==> config.mk <==
export PLATFORM = ihp-sg13g2
export DESIGN_NAME = mem_arbiter
export DESIGN_NICKNAME = d
export VERILOG_FILES = /design/src/rtl/config_pkg.sv /design/src/rtl/rr_picker.sv /design/src/rtl/mem_arbiter.sv
export SDC_FILE = /design/constraint.sdc
export NUM_CORES = 1
export LEC_CHECK = 0
export BUFFER_PORTS_ARGS = -buffer_cell sg13g2_buf_2
export CELL_PAD_IN_SITES_DETAIL_PLACEMENT = 1
export CELL_PAD_IN_SITES_GLOBAL_PLACEMENT = 1
export CORE_MARGIN = 20
export CORE_UTILIZATION = 35
export CTS_CLUSTER_SIZE = 6
export DETAILED_ROUTE_END_ITERATION = 8
export GPL_TIMING_DRIVEN = 0
export PLACE_DENSITY = 0.87
export SYNTH_ARGS = -nofsm -noshare
export SYNTH_HDL_FRONTEND = slang
export SYNTH_SLANG_ARGS = --single-unit
==> constraint.sdc <==
create_clock -name clk -period 1.4 [get_ports clk]
set_input_delay 0.28 -clock clk [delete_from_list [all_inputs] [get_ports clk]]
set_output_delay 0.28 -clock clk [all_outputs]
set_load 0.02 [all_outputs]
==> src/rtl/config_pkg.sv <==
`default_nettype none
// ============================================================================
//  Module      : config_pkg
//  Description : Shared configuration constants and types. This file carries
//                the memory-arbiter port count, the arbiter state encoding and
//                a small modulo helper for round-robin index arithmetic.
//  Revision    : 1.0 - initial release of memory arbiter additions
// ============================================================================
package config_pkg;

    // Default number of requesters sharing the memory port.
    localparam int MEMARB_PORTS = 4;

    // Memory arbiter state encoding.
    typedef enum logic [1:0] {
        ARB_IDLE    = 2'd0,
        ARB_CMD     = 2'd1,
        ARB_RD_WAIT = 2'd2,
        ARB_RESP    = 2'd3
    } arb_state_e;

    // Wrap an index that may exceed the port count by less than one full lap.
    function automatic int wrap_idx(input int value, input int modulus);
        return (value >= modulus) ? (value - modulus) : value;
    endfunction

endpackage : config_pkg
`default_nettype wire

==> src/rtl/rr_picker.sv <==
`default_nettype none
// ============================================================================
//  Module      : rr_picker
//  Description : Combinational round-robin picker. Rotates the request vector
//                so the pointer position becomes bit 0, finds the first set
//                bit, then rotates the offset back to a port index.
//  Revision    : 1.0 - initial release
// ============================================================================
module rr_picker
    import config_pkg::*;
#(
    parameter int NUM_PORTS = 4,
    parameter int IDX_W     = $clog2(NUM_PORTS)
) (
    input  logic [NUM_PORTS-1:0] i_req,
    input  logic [IDX_W-1:0]     i_rr_ptr,
    output logic                 o_grant_valid,
    output logic [IDX_W-1:0]     o_grant_idx
);

    logic [NUM_PORTS-1:0] w_rot;
    logic [IDX_W-1:0]     w_off;
    logic                 w_found;

    // Rotate, find-first from the pointer, and map the offset back to a port.
    always_comb begin
        w_rot   = '0;
        w_off   = '0;
        w_found = 1'b0;
        for (int i = 0; i < NUM_PORTS; i++) begin
            w_rot[i] = i_req[wrap_idx(int'(i_rr_ptr) + i, NUM_PORTS)];
        end
        for (int i = 0; i < NUM_PORTS; i++) begin
            if (!w_found && w_rot[i]) begin
                w_found = 1'b1;
                w_off   = IDX_W'(i);
            end
        end
        o_grant_valid = w_found;
        o_grant_idx   = IDX_W'(wrap_idx(int'(w_off) + int'(i_rr_ptr), NUM_PORTS));
    end

endmodule : rr_picker
`default_nettype wire

==> src/rtl/mem_arbiter.sv <==
`default_nettype none
// ============================================================================
//  Module      : mem_arbiter
//  Description : Round-robin arbiter sharing one single-port word memory
//                between NUM_PORTS requesters. One transaction in flight;
//                memory commands and responses are driven from registers.
//  Revision    : 1.0 - initial release
// ============================================================================
module mem_arbiter
    import config_pkg::*;
#(
    parameter int NUM_PORTS = MEMARB_PORTS,
    parameter int ADDR_W    = 32,
    parameter int DATA_W    = 32
) (
    input  logic                          clk,
    input  logic                          rst,
    input  logic [NUM_PORTS-1:0]          req_valid,
    output logic [NUM_PORTS-1:0]          req_ready,
    input  logic [NUM_PORTS-1:0]          req_we,
    input  logic [NUM_PORTS*ADDR_W-1:0]   req_addr,
    input  logic [NUM_PORTS*DATA_W-1:0]   req_wdata,
    output logic [NUM_PORTS-1:0]          rsp_valid,
    output logic [DATA_W-1:0]             rsp_data,
    output logic                          busy,
    output logic                          err,
    output logic                          mem_read_en,
    output logic [ADDR_W-1:0]             mem_read_addr,
    input  logic [DATA_W-1:0]             mem_read_data,
    input  logic                          mem_read_valid,
    output logic                          mem_write_en,
    output logic [ADDR_W-1:0]             mem_write_addr,
    output logic [DATA_W-1:0]             mem_write_data
);

    localparam int c_IDX_W = $clog2(NUM_PORTS);

    arb_state_e           r_state;
    logic [c_IDX_W-1:0]   r_rr_ptr;
    logic [c_IDX_W-1:0]   r_owner;
    logic                 r_we;
    logic                 r_post_rst;
    logic                 r_err;
    logic                 r_mem_read_en;
    logic                 r_mem_write_en;
    logic [ADDR_W-1:0]    r_mem_read_addr;
    logic [ADDR_W-1:0]    r_mem_write_addr;
    logic [DATA_W-1:0]    r_mem_write_data;
    logic [NUM_PORTS-1:0] r_rsp_valid;
    logic [DATA_W-1:0]    r_rsp_data;

    logic                 w_grant_valid;
    logic [c_IDX_W-1:0]   w_grant_idx;
    logic                 w_sel_we;
    logic [ADDR_W-1:0]    w_sel_addr;
    logic [DATA_W-1:0]    w_sel_wdata;
    logic                 w_accept;
    logic [NUM_PORTS-1:0] w_ready;

    rr_picker #(
        .NUM_PORTS (NUM_PORTS),
        .IDX_W     (c_IDX_W)
    ) u_picker (
        .i_req         (req_valid),
        .i_rr_ptr      (r_rr_ptr),
        .o_grant_valid (w_grant_valid),
        .o_grant_idx   (w_grant_idx)
    );

    // Select the granted request fields and drive the single ready bit.
    always_comb begin
        w_sel_we    = req_we[w_grant_idx];
        w_sel_addr  = req_addr[int'(w_grant_idx)*ADDR_W +: ADDR_W];
        w_sel_wdata = req_wdata[int'(w_grant_idx)*DATA_W +: DATA_W];
        w_accept    = (r_state == ARB_IDLE) && !rst && w_grant_valid;
        w_ready     = '0;
        if (w_accept) begin
            w_ready[w_grant_idx] = 1'b1;
        end
    end

    // Transaction FSM; all memory commands and responses are registered.
    always_ff @(posedge clk) begin
        if (rst) begin
            r_state          <= ARB_IDLE;
            r_rr_ptr         <= '0;
            r_owner          <= '0;
            r_we             <= 1'b0;
            r_post_rst       <= 1'b1;
            r_err            <= 1'b0;
            r_mem_read_en    <= 1'b0;
            r_mem_write_en   <= 1'b0;
            r_mem_read_addr  <= '0;
            r_mem_write_addr <= '0;
            r_mem_write_data <= '0;
            r_rsp_valid      <= '0;
            r_rsp_data       <= '0;
        end else begin
            r_post_rst  <= 1'b0;
            r_rsp_valid <= '0;
            // Read data outside RD_WAIT has no owner; the cycle right after
            // reset may still carry a read started before reset.
            if (mem_read_valid && (r_state != ARB_RD_WAIT) && !r_post_rst) begin
                r_err <= 1'b1;
            end
            case (r_state)
                ARB_IDLE: begin
                    if (w_accept) begin
                        r_owner          <= w_grant_idx;
                        r_we             <= w_sel_we;
                        r_rr_ptr         <= c_IDX_W'(wrap_idx(int'(w_grant_idx) + 1, NUM_PORTS));
                        r_mem_read_en    <= !w_sel_we;
                        r_mem_write_en   <= w_sel_we;
                        r_mem_read_addr  <= w_sel_addr;
                        r_mem_write_addr <= w_sel_addr;
                        r_mem_write_data <= w_sel_wdata;
                        r_state          <= ARB_CMD;
                    end
                end
                ARB_CMD: begin
                    r_mem_read_en  <= 1'b0;
                    r_mem_write_en <= 1'b0;
                    if (r_we) begin
                        r_rsp_valid[r_owner] <= 1'b1;
                        r_rsp_data           <= '0;
                        r_state              <= ARB_RESP;
                    end else begin
                        r_state <= ARB_RD_WAIT;
                    end
                end
                ARB_RD_WAIT: begin
                    if (mem_read_valid) begin
                        r_rsp_valid[r_owner] <= 1'b1;
                        r_rsp_data           <= mem_read_data;
                        r_state              <= ARB_RESP;
                    end
                end
                default: begin
                    r_state <= ARB_IDLE;
                end
            endcase
        end
    end

    assign req_ready      = w_ready;
    assign rsp_valid      = r_rsp_valid;
    assign rsp_data       = r_rsp_data;
    assign busy           = (r_state != ARB_IDLE) && !rst;
    assign err            = r_err;
    assign mem_read_en    = r_mem_read_en;
    assign mem_read_addr  = r_mem_read_addr;
    assign mem_write_en   = r_mem_write_en;
    assign mem_write_addr = r_mem_write_addr;
    assign mem_write_data = r_mem_write_data;

endmodule : mem_arbiter
`default_nettype wire

==> summary.md, run 1 <==
| Metric | Value |
|---|---|
| DRT Metal2 WL | 30600 um |
| DRT antenna net count | 0 |
| Area post-placement | 0.0188 sq mm |
| Post-route DRC violation count | 0 |
| Initial DRC count | 773 |
| Register area | 0.00544 sq mm |
| # fillers | 2580 |
| N_taps | 0 |
| Area taken by multi-input logic gates | 0.00610 sq mm |
| Clock root buffer | buf_8 |
| Main area contributors after synthesis | dfrbpq_1 41%, a221oi_1 7.4%, nand3_1 7.3% |
| Clk slew on worst S/H paths | 30 ps |
| Min-Delay Path Class | in -> reg |
| Average routed wire per standard cell | 35.9 um |
| Fmax | 0.540 GHz |
| VDD IR-drop max | 19.3 mV |
| Pre-Repair DR Iteration Count | 5 |
| Starting Density | 36.3% |
| WL final | 59000 um |
| Via density | 5.90 |
| Inst Count DP | 1540 |
| TritonCTS clock tree | built |
| Final period utilization | 132% |
| Hold Fails Final Rpt | 0 |
| DR WL Metal3 | 25700 um |
| Vias in the first global route | 9869 |
| Layout Cells excl Fill | 1645 |
| Commonest non-fill, non-tap cells in the layout | 491 x buf_2, 144 x buf_1, 111 x tiehi |
| H-tree depth | 4 |
| Clk sinks | 111 |
| Outcome | finished with violations |
| Max Root-Sink Buffers | 2 |
| Final Critical Period | 1850 ps |
| Req. time, crit path | 1120 ps |
| Largest net degree at the start of global routing | 17 |
| Vias | 9712 |
| Maxcap violations | 0 |
| Die width | 235 um |
| Core box area | 0.0368 sq mm |
| Fin nets | 1945 |
| Worst-skew pair later-pin latency | 300 ps |
| Row count | 50 |
| Gr usage total | 13.1% |
| Power density over cell area | 688 mW/mm^2 |
| Synth Cell Area | 0.0134 sq mm |
| Unrepaired setup endpoints after global routing | true |
| Final worst setup slack | -452 ps |
| Wire length on Metal4 | 2660 um |
| Post-synth cell types | 29 |
| Post-synthesis area per instance | 14.8 sq um |
| N_diodes | 0 |
| Startpoint types | flip-flop |
| DP HPWL | 46200 um |
| Area Overhead vs Synth | 67.5% |
| Io pins | 439 |
| Cells after Synth | 903 |
| Routability cong. | 0.653 |
| Sequential area share after synthesis | 40.7% |
| Post-layout util | 60.8% |
| DIE HEIGHT | 235 um |
| Max FO, Critical Path | 5 |
| CP Capture Type | output port |
| Failing checks | fanout limit, setup timing |
| Layout Cell Area excl Fill | 0.0224 sq mm |
| Num CTS Buffers | 17 |
| Seq cells post-synth | 111 |
| Max-slew violations | 0 |
| Yosys top cell by area | dfrbpq_1 |
| Final Skew | 4.00 ps |
| CP arrival | 1570 ps |
| Post-synth top area share | 40.7% |
| Max-fanout violation count | 1 |
| Grt ovf | 0 |
| Die area | 0.0554 sq mm |
| Max layer used | Metal5 |
| Endpoints failing setup | 69 |
| Synth Warn # | 1 |
| Share of layout cells above drive strength 1 | 39.6% |
| Worst Tran Pin Value | 260 ps |
| Initial antenna violation count | 0 |
| Type of the worst setup path | reg -> out |
| Global-route wire length before repair | 80200 um |
| CTS Hold Bufs | 0 |
| Port buffer count | 435 |
| Slew HR | 89.6% |
| Commonest non-fill, non-tap cell in the layout | buf_2 |
| Leakage power | 923 nW |
## sequential cells by signal, indices dropped and copies added, names as in the netlist
signal and cells:
err 1, r_state 2, rsp_data 32, r_we 1, r_owner 2, r_rr_ptr 2
mem_write_addr 32, mem_read_en 1, rsp_valid 4, mem_write_en 1, r_post_rst 1, mem_write_data 32
## path summary, 6_finish.rpt
check	from	slack (ps)	depth (start not counted)	to
hold reg to reg	err	290	2	err
setup / recovery	r_rr_ptr[1]	-450	12	req_ready[3]
hold / removal	rst	80	1	r_post_rst
setup reg to reg	r_rr_ptr[1]	-330	15	mem_write_data[11]
## Yosys cell counts
master    instances
buf_8            26
nor2b_1           9
a221oi_1         68
nor3_2            1
or2_1             2
inv_1            46
a21o_1            6
buf_4            21
nand3b_1          1
or4_1             1
and3_1            2
nor3_1            4
nor2_1           14
tiehi             1
nor4_1            3
nand2_1          77
nand2b_1          5
or3_1            39
nand4_1          38
and2_1           45
buf_2            30
dfrbpq_1        111
a21oi_1          75
buf_1            63
nand3_1         107
a22oi_1          30
nand2b_2          1
nor4_2            1
o21ai_1          76
## worst max-delay path, cell delays in order, from the launching register on
cell      delay [ps]
dfrbpq_1         180
buf_8             80
buf_16            70
buf_16            70
nor3_2            80
nor2_1            60
a221oi_1         230
buf_4            180
buf_16            80
buf_16            60
buf_16            60
nor2_2            40
buf_8             70
## routing by layer
layer	vias to the layer above	track usage (%)
Metal5	-	0
Metal4	2	0.507
Metal3	341	20.5
Metal2	4673	32.8
Metal1	4696	-
## what timing repair did
action                                  4_1_cts  5_1_grt
pin swaps                                    32       72
endpoints found under the setup margin       76      107
setup buffers                                60       57
gates resized for setup                     152      142
## final cells by class
type | count | share of cell area [%]
Clock buffer | 17 | 3.35
Sequential cell | 111 | 24.3
Multi-Input combinational cell | 605 | 27.3
Inverter | 46 | 1.13
Clock inverter | 1 | 0.0243
Timing Repair Buffer | 622 | 31.0
Tie cell | 111 | 3.60
Buffer | 132 | 9.32
## power breakdown
group	switching [W]	total [W]	internal [W]
registers	0.000321	0.00557	0.00525
clock network	0.000983	0.00270	0.00171
logic	0.00346	0.00713	0.00367
## logic make-up (layout without fill, tap and decap cells)
logic type             after synthesis  in the layout  synth area share (%)
AOI/OAI and AO/OA                  255            255                  20.6
other                                1            111                0.0543
and+or+nand+nor                    350            350                  24.4
DFF                                111            111                  40.7
buffers and inverters              186            818                  14.2
## metrics by stage
stage / hold WS, ps / setup WS [ps] / total power [W] / TNS, ps
after floorplan: 266 / 30.5 / 0.00841 / 0
after global placement: 276 / -222 / 0.0102 / -3230
after detailed placement: 281 / -772 / 0.0107 / -41920
after CTS: 46.3 / -394 / 0.0143 / -12400
after global routing: 41.2 / -544 / 0.0160 / -19430
final: 76.4 / -452 / 0.0154 / -13010
(Power assumes the default switching activity.)
==> run 2: changes to the inputs <==
--- a/config.mk
+++ b/config.mk
@@ -8,12 +8,13 @@
 export BUFFER_PORTS_ARGS = -buffer_cell sg13g2_buf_2
 export CELL_PAD_IN_SITES_DETAIL_PLACEMENT = 1
 export CELL_PAD_IN_SITES_GLOBAL_PLACEMENT = 1
-export CORE_MARGIN = 20
+export CORE_MARGIN = 24
 export CORE_UTILIZATION = 35
 export CTS_CLUSTER_SIZE = 6
 export DETAILED_ROUTE_END_ITERATION = 8
 export GPL_TIMING_DRIVEN = 0
 export PLACE_DENSITY = 0.87
+export RECOVER_POWER = 25
 export SYNTH_ARGS = -nofsm -noshare
 export SYNTH_HDL_FRONTEND = slang
 export SYNTH_SLANG_ARGS = --single-unit
==> run 2 against run 1 <==
The run still ends with fanout limit, setup timing unresolved. Maximum frequency is 3.1% lower. Sequential cell count is the same. Wire length up 2.6%. Register-to-register slack worse by 40 ps. Total power fell by 2.8%. Clock skew rose by 10 ps. First-iteration DRC count is 19% higher. Combinational power is 5.9% lower. Die area up 6.9%. Sequential power is essentially flat. Sequential share of layout area up 0.56 points. Highest routed layer unchanged.
==> summary.md, run 2 (synthesis gave the netlist of run 1 again) <==
| Metric | Value |
|---|---|
| Layout Cells excl Fill | 1625 |
| P_sw | 0.00470 W |
| Initial DRC count | 918 |
| Commonest non-fill, non-tap cells in the layout | 444 x buf_2, 161 x buf_1, 111 x tiehi |
| TritonCTS clock tree | built |
| Fmax | 0.523 GHz |
| Max-slew violations | 0 |
| Average routed wire per standard cell | 37.2 um |
| # fillers | 2686 |
| Vias | 9689 |
| DIE HEIGHT | 243 um |
| CTS Hold Bufs | 0 |
| Clock power frac | 18.0% |
| Via density | 5.96 |
| Area post-placement | 0.0188 sq mm |
| Min-Delay Path Class | in -> reg |
| Hold Fails Final Rpt | 0 |
| Leakage power | 993 nW |
| Final Critical Period | 1910 ps |
| N_taps | 0 |
| CP Capture Type | output port |
| Area Overhead vs Synth | 63.7% |
| Max-fanout violation count | 1 |
| Register area | 0.00544 sq mm |
| Slew HR | 88.2% |
| Pre-Repair DR Iteration Count | 5 |
| Reg power frac | 37.2% |
| Type of the worst setup path | reg -> out |
| Grt ovf | 0 |
| Endpoints failing setup | 77 |
| H-tree depth | 4 |
| N_diodes | 0 |
| Unrepaired setup endpoints after global routing | true |
| Startpoint types | flip-flop |
| Io pins | 439 |
| Final period utilization | 137% |
| Maxcap violations | 0 |
| Row count | 51 |
| Die area | 0.0593 sq mm |
| Port buffer count | 435 |
| Starting Density | 35.5% |
| Largest net degree at the start of global routing | 17 |
| Layout Cell Area excl Fill | 0.0219 sq mm |
| Post-layout util | 58.1% |
| CP arrival | 1630 ps |
| Failing checks | fanout limit, setup timing |
| Commonest non-fill, non-tap cell in the layout | buf_2 |
| Max FO, Critical Path | 6 |
| Max Root-Sink Buffers | 2 |
| Gr usage total | 13.0% |
| Final Skew | 14.2 ps |
| Share of layout cells above drive strength 1 | 38.2% |
| Global-route wire length before repair | 84300 um |
| Initial antenna violation count | 0 |
| Req. time, crit path | 1120 ps |
| Worst-skew pair later-pin latency | 310 ps |
| Vias in the first global route | 10092 |
| Routability cong. | 0.645 |
| Clock root buffer | buf_8 |
| Post-route DRC violation count | 0 |
| Switching part of the total power | 31.4% |
| Inst Count DP | 1540 |
| Die width | 243 um |
| VDD IR-drop max | 9.96 mV |
| Combinational cell fraction of total power | 44.8% |
| Power density over cell area | 684 mW/mm^2 |
| Core box area | 0.0377 sq mm |
| DRT antenna net count | 0 |
| Clk slew on worst S/H paths | 30 ps |
| Worst Tran Pin Value | 295 ps |
| Final worst setup slack | -512 ps |
| DP HPWL | 47600 um |
| Area taken by multi-input logic gates | 0.00613 sq mm |
| Outcome | finished with violations |
| WL final | 60500 um |
| Clk sinks | 111 |
| Num CTS Buffers | 17 |
| Int Power | 0.0103 W |
| Fin nets | 1925 |
-- run 2: area by class of cell --
type | count | area share, %
flip-flops and latches | 111 | 24.9
plain buffers | 131 | 8.88
multi-input cells | 605 | 28.0
clock inverters | 1 | 0.0249
clock buffers | 17 | 3.42
repair buffers | 603 | 30.0
inverters | 46 | 1.15
tie cells | 111 | 3.68
-- run 2: final timing paths --
check                     from                 end  slack, ps  cells after the start
hold / removal             rst          r_post_rst         70                      1
setup reg to reg   r_rr_ptr[1]  mem_write_addr[12]       -370                     15
setup / recovery   r_rr_ptr[0]        req_ready[3]       -510                     12
hold reg to reg   mem_write_en        mem_write_en        280                      2
-- run 2: power groups by stage --
stage          Sequential, W  Combinational [W]  Clock (W)
2_1_floorplan        0.00584            0.00257          0
3_3_place_gp         0.00555            0.00471          0
3_5_place_dp         0.00558            0.00511          0
4_1_cts              0.00555            0.00651    0.00275
5_1_grt              0.00562            0.00713    0.00288
6_report             0.00556            0.00671    0.00270
-- run 2: routing by layer --
metal | vias up | routed length, um | GRT usage [%]
Metal5 | - | 50 | 0
Metal4 | 7 | 2470 | 0.332
Metal3 | 332 | 26400 | 20.2
Metal2 | 4690 | 31600 | 33.0
Metal1 | 4660 | - | -
-- run 2: through the flow --
step	setup WS [ps]	hold slack (ps)	total power (W)	setup TNS, ps
global placement	-236	275	0.0103	-3770
global route	-607	61.0	0.0156	-20270
finish	-512	72.2	0.0150	-14660
detailed placement	-797	279	0.0107	-43610
floorplan	30.5	266	0.00841	0
CTS	-412	53.9	0.0148	-5320
-- run 2: worst max-delay path: stages (launching register included) --
cell and delay, ps:
dfrbpq_2 200, buf_8 80, buf_16 60, nand2b_1 60
o21ai_1 160, buf_2 120, nand4_1 140, buf_8 120
buf_16 70, buf_16 70, buf_16 70, nor2_2 70
buf_8 90
-- run 2: what timing repair did --
item | 4_1_cts | 5_1_grt
endpoints found under the setup margin | 74 | 103
cloned | 0 | 0
pin swaps | 53 | 51
setup buffers | 67 | 26
resized for setup | 256 | 42
==> run 3: changes to the inputs <==
--- a/config.mk
+++ b/config.mk
@@ -9,11 +9,11 @@
 export CELL_PAD_IN_SITES_DETAIL_PLACEMENT = 1
 export CELL_PAD_IN_SITES_GLOBAL_PLACEMENT = 1
 export CORE_MARGIN = 24
-export CORE_UTILIZATION = 35
+export CORE_UTILIZATION = 38
 export CTS_CLUSTER_SIZE = 6
 export DETAILED_ROUTE_END_ITERATION = 8
 export GPL_TIMING_DRIVEN = 0
-export PLACE_DENSITY = 0.87
+export PLACE_DENSITY = 0.94
 export RECOVER_POWER = 25
 export SYNTH_ARGS = -nofsm -noshare
 export SYNTH_HDL_FRONTEND = slang
==> constraint.sdc (replaced) <==
create_clock -name clk -period 2.2 [get_ports clk]
set_input_delay 0.44 -clock clk [delete_from_list [all_inputs] [get_ports clk]]
set_output_delay 0.44 -clock clk [all_outputs]
set_load 0.02 [all_outputs]
==> run 3 against run 2 <==
Critical path depth did not move. Register-to-register slack improved by 620 ps. Cell count fell by 3.9%. Worst setup slack improved by 620 ps. Critical path type is now in -> out. The flow finishes with violations (fanout limit). Utilization fell by 0.43 points.
==> summary.md, run 3 (synthesis gave the netlist of run 1 again) <==
| Metric | Value |
|---|---|
| Outcome | finished with violations |
| Failing checks | fanout limit |
| Area Overhead vs Synth | 46.6% |
| Clock root buffer | buf_8 |
| Slew HR | 88.4% |
| DRT antenna net count | 0 |
| R2R Path End | mem_write_data[11] |
| Max-slew violations | 0 |
| Row count | 48 |
| Pre-Repair DR Iteration Count | 6 |
| Max-fanout violation count | 1 |
| Crit path largest cell delay | 180 ps |
| Commonest non-fill, non-tap cell in the layout | buf_2 |
| Max Root-Sink Buffers | 2 |
| Core box area | 0.0340 sq mm |
| Final Critical Period | 2090 ps |
| Worst-skew pair later-pin latency | 300 ps |
| Largest net degree at the start of global routing | 17 |
| Cell family with most CP delay | buffers and inverters |
| Commonest non-fill, non-tap cells in the layout | 407 x buf_2, 204 x buf_1, 111 x tiehi |
| Worst Tran Pin Value | 291 ps |
| Routability cong. | 0.638 |
| Endpoints failing setup | 0 |
| Die width | 236 um |
| VDD IR-drop max | 5.56 mV |
| Fin nets | 1861 |
| Initial antenna violation count | 0 |
| Type of the worst setup path | in -> out |
| Clk slew on worst S/H paths | 30 ps |
| Leakage power | 857 nW |
| Register area | 0.00544 sq mm |
| Global-route wire length before repair | 80400 um |
| N_taps | 0 |
| DIE HEIGHT | 236 um |
| Grt ovf | 0 |
| Setup crit end | req_ready[3] |
| Crit-path most repeated cell | buf_8 |
| TritonCTS clock tree | built |
| Num CTS Buffers | 17 |
| Post-route DRC violation count | 0 |
| CTS Hold Bufs | 0 |
| Post-layout util | 57.7% |
| Worst path cell trace | buf_8, buf_8, buf_1, or2_1, o21ai_1, a221oi_1, buf_4, buf_8, buf_8, buf_4, nor2_1, buf_2 |
| Port buffer count | 435 |
| WP depth | 12 |
| R2R Setup Slk | 250 ps |
| H-tree depth | 4 |
| Worst path slowest cell | a221oi_1 |
| Maxcap violations | 0 |
| Vias | 9425 |
| Worst r2r src | r_rr_ptr[1] |
| DP HPWL | 48200 um |
| Via density | 6.04 |
| Hold Fails Final Rpt | 0 |
| Initial DRC count | 734 |
| Unrepaired setup endpoints after global routing | true |
| Starting Density | 39.4% |
| Critical path buffer and inverter count | 8 |
| CP arrival | 1650 ps |
| R2R cell count | 13 |
| Average routed wire per standard cell | 36.4 um |
| Final Skew | 2.58 ps |
| WL final | 56900 um |
| Min-Delay Path Class | in -> reg |
| Clk sinks | 111 |
| WHS | 251 ps |
| CP Launch Point | req_valid[1] |
| Max FO, Critical Path | 8 |
| Gr usage total | 13.3% |
| Die area | 0.0555 sq mm |
| Fmax | 0.478 GHz |
| # fillers | 2508 |
| Vias in the first global route | 9837 |
| Area taken by multi-input logic gates | 0.00605 sq mm |
| CP Capture Type | output port |
| Startpoint types | primary input |
| N_diodes | 0 |
| Share of layout cells above drive strength 1 | 31.4% |
| Io pins | 439 |
| Final period utilization | 95.1% |
| Req. time, crit path | 1760 ps |
| Power density over cell area | 437 mW/mm^2 |
-- run 3: cell count changes in the layout (fill, tap and decap cells not counted), sizes merged --
cell / change
buf: -64
-- run 3: what timing repair did --
action,in CTS,in global routing
hold endpoints to repair,0,0
setup buffers,1,2
pin swaps,1,3
resized for setup,17,16
setup endpoints to repair,4,4
-- run 3: metrics by stage --
step | setup slack (ps) | total power, W | cells | setup TNS [ps] | cell area (sq um)
detailed placement | -278 | 0.00681 | 1540 | -962 | 18800
global placement | 264 | 0.00651 | 1448 | 0 | 18100
finish | 107 | 0.00857 | 1561 | 0 | 19600
global route | -12.4 | 0.00895 | 1561 | -12.4 | 19600
CTS | -10.1 | 0.00856 | 1559 | -10.1 | 19600
floorplan | 453 | 0.00535 | 1013 | 0 | 14200
-- run 3: worst register-to-register path: stages (launching register included) --
cell and delay, ps:
dfrbpq_1 190, buf_8 80, buf_8 70, buf_2 120
nor2_1 80, o21ai_1 60, buf_1 110, buf_8 80
buf_1 250, buf_8 150, buf_1 170, a221oi_1 130
o21ai_1 150, nand4_1 160
-- run 3: power breakdown --
part	switching, W	internal [W]
registers	0.000193	0.00334
logic	0.00196	0.00137
clock network	0.000624	0.00109
-- run 3: cell type report --
| cell class | count | area share [%] |
|---|---|---|
| buffer | 140 | 8.47 |
| clock buffer | 17 | 3.82 |
| clock inverter | 1 | 0.0278 |
| inverter | 46 | 1.28 |
| multi-input combinational | 605 | 30.8 |
| sequential | 111 | 27.8 |
| tie | 111 | 4.11 |
| timing repair buffer | 530 | 23.7 |
-- run 3: worst min-delay path by stage --
stage / slack [ps] / start / depth (start not counted) / end
2_1_floorplan: 270 / r_owner[1] / 1 / rsp_valid[0]
3_3_place_gp: 280 / err / 2 / err
3_5_place_dp: 280 / mem_write_en / 2 / mem_write_en
4_1_cts: 230 / rst / 1 / r_post_rst
5_1_grt: 230 / rst / 1 / r_post_rst
6_report: 250 / rst / 1 / r_post_rst
-- run 3: metal layers --
metal   share of wire, %  global-route usage, %  wire (um)  vias up
Metal1                 -                      -          -     4527
Metal2                49                   32.2      28100     4537
Metal3                45                   21.3      25800      353
Metal4               5.0                  0.672       2870        8
Metal5              0.14                      0         77        -
